[config.mk]
export PLATFORM = ihp-sg13g2
export DESIGN_NAME = serial_deser
export DESIGN_NICKNAME = d
export VERILOG_FILES = /design/src/rtl/serial_deser_pkg.sv /design/src/rtl/deser_shift_reg.sv /design/src/rtl/serial_deser.sv
export SDC_FILE = /design/constraint.sdc
export NUM_CORES = 1
export LEC_CHECK = 0
export BUFFER_PORTS_ARGS = -buffer_cell sg13g2_buf_2
export CAP_MARGIN = 5
export CORE_UTILIZATION = 35
export CTS_CLUSTER_SIZE = 5
export DETAILED_ROUTE_END_ITERATION = 12
export SYNTH_ARGS = -nofsm -noshare
export SYNTH_HDL_FRONTEND = slang
export SYNTH_SLANG_ARGS = --single-unit
[constraint.sdc]
create_clock -name clk -period 1.2 [get_ports clk]
set_input_delay 0.36 -clock clk [delete_from_list [all_inputs] [get_ports clk]]
set_output_delay 0.36 -clock clk [all_outputs]
set_load 0.01 [all_outputs]
[src/rtl/serial_deser_pkg.sv]
// Shared types and frame constants for the serial deserializer.
package serial_deser_pkg;

  typedef enum logic [1:0] {
    IDLE   = 2'd0,
    DATA   = 2'd1,
    PARITY = 2'd2,
    STOP   = 2'd3
  } state_e;

  localparam logic START_BIT = 1'b1;
  localparam logic STOP_BIT  = 1'b0;

  // Ceiling log2; callers size the bit counter with clog2(WIDTH+1).
  function automatic int unsigned clog2(input int unsigned n);
    int unsigned r;
    int unsigned v;
    r = 0;
    v = 1;
    while (v < n) begin
      v = v << 1;
      r = r + 1;
    end
    return r;
  endfunction

endpackage

[src/rtl/deser_shift_reg.sv]
// MSB-first shift register with running even parity of the shifted bits.
module deser_shift_reg #(
  parameter int unsigned WIDTH = 8
) (
  input  logic             clk,
  input  logic             rst,
  input  logic             clear,
  input  logic             shift_en,
  input  logic             si,
  output logic [WIDTH-1:0] word,
  output logic             parity
);

  logic [WIDTH-1:0] word_q;
  logic             parity_q;

  // Clear at frame start, otherwise shift one bit and fold it into the parity.
  always_ff @(posedge clk) begin
    if (rst) begin
      word_q   <= '0;
      parity_q <= 1'b0;
    end else if (clear) begin
      word_q   <= '0;
      parity_q <= 1'b0;
    end else if (shift_en) begin
      word_q   <= {word_q[WIDTH-2:0], si};
      parity_q <= parity_q ^ si;
    end
  end

  assign word   = word_q;
  assign parity = parity_q;

endmodule

[src/rtl/serial_deser.sv]
// Serial frame receiver: start, WIDTH data bits MSB first, even parity, stop.
// Delivers words through a one-entry valid/ready buffer with error pulses.
module serial_deser
  import serial_deser_pkg::*;
#(
  parameter int unsigned WIDTH = 8
) (
  input  logic             clk,
  input  logic             rst,
  input  logic             si,
  output logic [WIDTH-1:0] data_out,
  output logic             data_valid,
  input  logic             data_ready,
  output logic             parity_err,
  output logic             frame_err,
  output logic             overflow
);

  localparam int unsigned CNT_W = clog2(WIDTH + 1);

  state_e           state_q, state_d;
  logic [CNT_W-1:0] cnt_q, cnt_d;
  logic             rx_par_q, rx_par_d;
  logic [WIDTH-1:0] data_out_q, data_out_d;
  logic             data_valid_q, data_valid_d;
  logic             parity_err_q, parity_err_d;
  logic             frame_err_q, frame_err_d;
  logic             overflow_q, overflow_d;

  logic             clear_c;
  logic             shift_en_c;
  logic [WIDTH-1:0] word;
  logic             parity;

  deser_shift_reg #(
    .WIDTH(WIDTH)
  ) u_shift (
    .clk      (clk),
    .rst      (rst),
    .clear    (clear_c),
    .shift_en (shift_en_c),
    .si       (si),
    .word     (word),
    .parity   (parity)
  );

  // State, counter, output buffer and pulse registers.
  always_ff @(posedge clk) begin
    if (rst) begin
      state_q      <= IDLE;
      cnt_q        <= '0;
      rx_par_q     <= 1'b0;
      data_out_q   <= '0;
      data_valid_q <= 1'b0;
      parity_err_q <= 1'b0;
      frame_err_q  <= 1'b0;
      overflow_q   <= 1'b0;
    end else begin
      state_q      <= state_d;
      cnt_q        <= cnt_d;
      rx_par_q     <= rx_par_d;
      data_out_q   <= data_out_d;
      data_valid_q <= data_valid_d;
      parity_err_q <= parity_err_d;
      frame_err_q  <= frame_err_d;
      overflow_q   <= overflow_d;
    end
  end

  // Next-state, frame evaluation and buffer handshake.
  always_comb begin
    state_d      = state_q;
    cnt_d        = cnt_q;
    rx_par_d     = rx_par_q;
    data_out_d   = data_out_q;
    data_valid_d = data_valid_q;
    parity_err_d = 1'b0;
    frame_err_d  = 1'b0;
    overflow_d   = 1'b0;
    clear_c      = 1'b0;
    shift_en_c   = 1'b0;

    // Consumer drains the buffer; a load on the same edge overrides below.
    if (data_valid_q && data_ready) begin
      data_valid_d = 1'b0;
    end

    unique case (state_q)
      IDLE: begin
        if (si == START_BIT) begin
          clear_c = 1'b1;
          cnt_d   = '0;
          state_d = DATA;
        end
      end
      DATA: begin
        shift_en_c = 1'b1;
        cnt_d      = cnt_q + CNT_W'(1);
        if (cnt_q == CNT_W'(WIDTH - 1)) begin
          state_d = PARITY;
        end
      end
      PARITY: begin
        rx_par_d = si;
        state_d  = STOP;
      end
      STOP: begin
        state_d = IDLE;
        if (si != STOP_BIT) begin
          frame_err_d = 1'b1;
        end else if (rx_par_q != parity) begin
          parity_err_d = 1'b1;
        end else if (!data_valid_q || data_ready) begin
          data_out_d   = word;
          data_valid_d = 1'b1;
        end else begin
          overflow_d = 1'b1;
        end
      end
      default: begin
        state_d = IDLE;
      end
    endcase
  end

  assign data_out   = data_out_q;
  assign data_valid = data_valid_q;
  assign parity_err = parity_err_q;
  assign frame_err  = frame_err_q;
  assign overflow   = overflow_q;

endmodule

==> results.json, run 1 <==
{
  "cts_setup_buffers": 0,
  "synthTopCellsByArea": "dfrbpq_1, nand2_1, a21oi_1, a22oi_1, nor2_1",
  "multiInputGateArea_um2": 767.5,
  "syn-cell-area_mm2": 0.002201,
  "worstSkewPairLatency_ns": 0.19,
  "num_rows": 20,
  "grt_max_degree": 9,
  "synth_commonest_cells": "dfrbpq_1, nand2_1, a21oi_1",
  "overflow": 0,
  "rsz0062_at_grt": "no",
  "slew_violations": 0,
  "wl_um": 2918,
  "synthDistinctLibCells": 21,
  "slowest_stage": "nor4_2",
  "grt_pass1_wl_um": 4917,
  "hold_path_class": "register to register",
  "nets": 175,
  "cts.repair.resized": 0,
  "drtPass1Iterations": 4,
  "grt_usage_pct": 3.391,
  "detail-route-antenna-nets": 0,
  "drtIter0Drc": 36,
  "max_slew_margin_pct": 87.13,
  "ys_ff_latch": 28,
  "initial_core_util_pct": 36.98,
  "synth_top_area_cell": "dfrbpq_1",
  "drcViolationCount": 0,
  "cap_violations": 0,
  "drive_above_1_share_pct": 14.20,
  "yosysMostFrequentCell": "dfrbpq_1",
  "cts_tree": "built",
  "ir_drop_mv": 3.251,
  "critPathArrivalTime_ns": 1.08,
  "num_antenna_cells": 0,
  "cts_hold_buf": 0,
  "cts_buffer_depth": 2,
  "setup_tns_ns": 0,
  "die_area_mm2": 0.01306,
  "critPathRequiredTime_ns": 1.27,
  "final_util_pct": 43.96,
  "fill_cells": 359,
  "vias_per_cell": 5.367,
  "synthCells": 121,
  "setup_viol": 0,
  "die_h_um": 114.3,
  "p_per_area_mw_per_mm2": 636.4,
  "finalHoldViolCount": 0,
  "power.leakage_uw": 0.2178,
  "htree_num_levels": 2,
  "clk_pin_slew_ns": 0.05,
  "min_period_over_period_pct": 84.31,
  "postSynthAreaPerCell_um2": 18.19,
  "cts_sinks": 28,
  "crit_path_end_kind": "register",
  "fmaxAchievable_ghz": 0.9884,
  "cts_made_buffers": 5,
  "worstSetupPathType": "register to register",
  "status": "finished clean",
  "antenna_found_initial": 0,
  "path_cells": "nand2_1 > nor4_2 > nand2_1 > a21oi_1",
  "critPathMaxFanout": 8,
  "critPathMostFrequentCell": "nand2_1",
  "period_needed_ns": 1.012,
  "die_width_um": 114.3,
  "netlist.area_leader.share_pct": 62.34,
  "yosysWarnings": 1,
  "vias": 907,
  "portBuffers": 15,
  "io_pins": 16,
  "synth-main-ff-cell": "dfrbpq_1",
  "seqCellArea_mm2": 0.001372,
  "fanout_violations": 0,
  "syn_to_final_growth_pct": 18.88,
  "skew_ns": 0.002282,
  "grt_pass1_vias": 904,
  "seq_area_frac_synth_pct": 62.34,
  "nWellTaps": 0,
  "coreArea_mm2": 0.005951,
  "worst_pin_slew_ns": 0.3226,
  "cts_root_buffer": "buf_4",
  "critPathLaunchType": "register",
  "critPathMaxStageDelay_ns": 0.29,
  "routedWlPerCell_um": 17.27,
  "gp_congestion": 0.4355,
  "dpl.hpwl_um": 2317
}
-- stage by stage --
| stage | total power [uW] | cells | hold WS, ns | worst slack [ns] | instance area, um^2 |
|---|---|---|---|---|---|
| finish | 1665 | 169 | 0.2982 | 0.1882 | 2616 |
| global route | 1723 | 169 | 0.3214 | 0.04217 | 2616 |
| CTS | 1676 | 169 | 0.3035 | 0.1721 | 2616 |
| detailed placement | 1352 | 164 | 0.2906 | 0.1029 | 2544 |
| global placement | 1351 | 164 | 0.2857 | 0.1194 | 2544 |
| floorplan | 1334 | 148 | 0.2743 | 0.2802 | 2397 |
-- metal layers --
layer   part of all wire (%)  global-route usage [%]  wire (um)  vias up
Metal1                     -                       -          -      505
Metal2                    52                   8.034       1528      388
Metal3                    46                   5.754       1353       12
Metal4                   1.1                 0.03702         31        2
Metal5                  0.14                       0          4        -
-- power breakdown --
group / switching [uW] / total [uW] / internal (uW)
registers: 6.44 / 1280 / 1270
logic: 39.7 / 59.5 / 19.7
clock network: 175 / 329 / 154
-- kinds of logic (layout without fill, tap and decap cells) --
kind of cell / after synthesis / count (layout) / share of synthesized area [%]
simple gates: 51 / 51 / 19.21
buf+inv: 8 / 29 / 2.474
mux: 2 / 2 / 1.649
xor+xnor: 1 / 1 / 0.6596
other cells: 1 / 28 / 0.3298
compound gates: 30 / 30 / 13.34
flops: 28 / 28 / 62.34
-- final timing paths --
check	slack, ns	depth (start not counted)	to	start
max	0.19	4	data_out[1]	state_q[1]
min	0.30	2	data_out[7]	data_out[7]
max reg2reg	0.19	4	data_out[1]	state_q[1]
min reg2reg	0.30	2	data_out[7]	data_out[7]
-- worst max-delay path: cells and delay by family (launching register included) --
kind	cells	cell delay, ns
flip-flops	1	0.25
AO/OA/AOI/OAI	1	0.08
AND/OR/NAND/NOR	3	0.56
-- flip-flops by register name, summed over array words and instances (netlist names) --
signal,flops
rx_par_q,1
overflow,1
frame_err,1
data_out,8
state_q,2
data_valid,1
parity_err,1
u_shift.parity,1
cnt_q,4
u_shift.word,8
-- final cells by class --
| class | instances | share of cell area, % |
|---|---|---|
| multi-input cells | 84 | 29.33 |
| flip-flops and latches | 28 | 52.43 |
| inverters | 2 | 0.4161 |
| tie cells | 28 | 7.767 |
| clock buffers | 5 | 2.774 |
| repair buffers | 22 | 7.282 |
-- placed cells by master, fill, tap and decap left out, types with 3 or more instances in the layout --
cell type / count
buf_4: 5
a21oi_1: 15
dfrbpq_1: 28
tiehi: 28
nand2_1: 22
nor2b_1: 3
buf_1: 5
a22oi_1: 10
nor2_1: 14
buf_2: 17
o21ai_1: 4
No activity file was read; power rests on OpenSTA's default activity.
==> run 2: changes to the inputs <==
==> constraint.sdc (replaced) <==
create_clock -name clk -period 1 [get_ports clk]
set_input_delay 0.3 -clock clk [delete_from_list [all_inputs] [get_ports clk]]
set_output_delay 0.3 -clock clk [all_outputs]
set_load 0.01 [all_outputs]
==> results.json, run 2 (synthesis results as in run 1) <==
{
  "setup_viol": 0,
  "portBuffers": 15,
  "crit_path_end_kind": "register",
  "slew_violations": 0,
  "cts_made_buffers": 5,
  "cts_sinks": 28,
  "status": "finished clean",
  "critPathMaxFanout": 8,
  "hold_start": "rst",
  "io_pins": 16,
  "dpl.hpwl_um": 2497,
  "wl_um": 3183,
  "post-place-ws_ns": 0.01203,
  "ir_drop_mv": 1.598,
  "holdPathStages": 2,
  "grt_use_metal2_pct": 8.923,
  "final_common_cell": "tiehi",
  "num_rows": 20,
  "worst_pin_slew_ns": 0.1786,
  "cts_root_buffer": "buf_4",
  "period_needed_ns": 0.9179,
  "routedWlPerCell_um": 18.29,
  "rr_worst_depth": 5,
  "critPathLaunchType": "register",
  "die_width_um": 114.3,
  "detail-route-antenna-nets": 0,
  "coreArea_mm2": 0.005951,
  "nWellTaps": 0,
  "finalHoldViolCount": 0,
  "cts_buffer_depth": 2,
  "skew_ns": 0.004383,
  "overflow": 0,
  "hold_path_end": "u_shift.word[0]",
  "htree_num_levels": 2,
  "rr_startpoint": "u_shift.parity",
  "p_per_area_mw_per_mm2": 749.7,
  "grt_max_degree": 9,
  "drive_above_1_share_pct": 16.67,
  "antenna_found_initial": 0,
  "cts_hold_buf": 0,
  "fmaxAchievable_ghz": 1.089,
  "cts_tree": "built",
  "gp_congestion": 0.4355,
  "setup_ws_ns": 0.08210,
  "metal3_usage_pct": 6.009,
  "initial_core_util_pct": 36.98,
  "rr_endpoint": "data_out[7]",
  "grt_use_metal4_pct": 0,
  "worstSetupPathType": "register to register",
  "place_inst": 168,
  "critPathRequiredTime_ns": 1.07,
  "reg2reg_slack_ns": 0.08,
  "critPathArrivalTime_ns": 0.99,
  "grt_usage_pct": 3.649,
  "crit_path_start": "u_shift.parity",
  "worstSkewPairLatency_ns": 0.20,
  "drtIter0Drc": 46,
  "drcViolationCount": 0,
  "hold_path_class": "input port to register",
  "clk_pin_slew_ns": 0.05,
  "min_period_over_period_pct": 91.79,
  "syn_to_final_growth_pct": 21.93,
  "die_h_um": 114.3,
  "mostFrequentLayoutCells": "tiehi, dfrbpq_1, nand2_1",
  "grt_pass1_vias": 957,
  "drtPass1Iterations": 4,
  "stdcell_count": 174,
  "grt-busiest-layer": "Metal2",
  "vias": 919,
  "die_area_mm2": 0.01306,
  "power.leakage_uw": 0.2119,
  "vias_per_cell": 5.282,
  "cap_violations": 0,
  "nets": 180,
  "grt_pass1_wl_um": 5212,
  "fanout_violations": 0,
  "num_antenna_cells": 0,
  "max_slew_margin_pct": 92.88
}
==> run 2: cell types whose count changed in the layout (fill, tap and decap cells not counted) <==
cell      before  now
buf_8          0    1
nand2_1       22   21
buf_4          5    6
buf_1          5    7
dfrbpq_1      28   27
dfrbpq_2       0    1
nand2_2        0    1
buf_2         17   18
==> run 2: worst max-delay path by stage <==
stage | end | slack (ns)
floorplan | data_out[0] | 0.13
global placement | data_out[5] | 0.05
detailed placement | data_out[7] | 0.01
CTS | data_out[7] | 0.04
global route | data_out[7] | -0.01
finish | data_out[7] | 0.08
==> run 2: cell type report <==
cell class	count	area, um^2
Timing Repair Buffer	27	252.2
Clock buffer	5	72.58
Fill cell	367	3268
Inverter	2	10.89
Sequential cell	28	1374
Multi-Input combinational cell	84	771.1
Tie cell	28	203.2
==> run 2: power breakdown <==
part | switching, uW | internal (uW)
combinational | 48.6 | 25.4
clock | 221 | 185
sequential | 8.15 | 1520
total | 278 | 1730
==> run 2: metal layers <==
layer / share of wire (%) / routed length, um
Metal3: 46 / 1455
Metal5: 0 / 0
Metal2: 53 / 1697
Metal4: 0.91 / 29
==> run 2: per-stage QoR <==
step                      cell area (um^2)  setup TNS (ns)  total power [uW]  hold slack, ns  util (%)
after global placement                2591               0              1623          0.2837     43.54
after detailed placement              2591               0              1625          0.2905     43.54
after floorplan                       2397               0              1601          0.2743         -
after CTS                             2664               0              2026          0.2684     44.76
after global routing                  2684        -0.01049              2069          0.2734     45.09
final                                 2684               0              2012          0.2715     45.09
==> run 2: repair_timing <==
item                                    CTS  global route
endpoints found under the setup margin    0             8
gates resized for setup                   0             2
setup buffers                             0             1
hold endpoints to repair                  0             0
==> run 2: worst max-delay path: stages (launching register included) <==
cell and delay, ns:
dfrbpq_1 0.21, xor2_1 0.20, or4_1 0.13, buf_4 0.11, nand2_1 0.06, a21oi_1 0.09
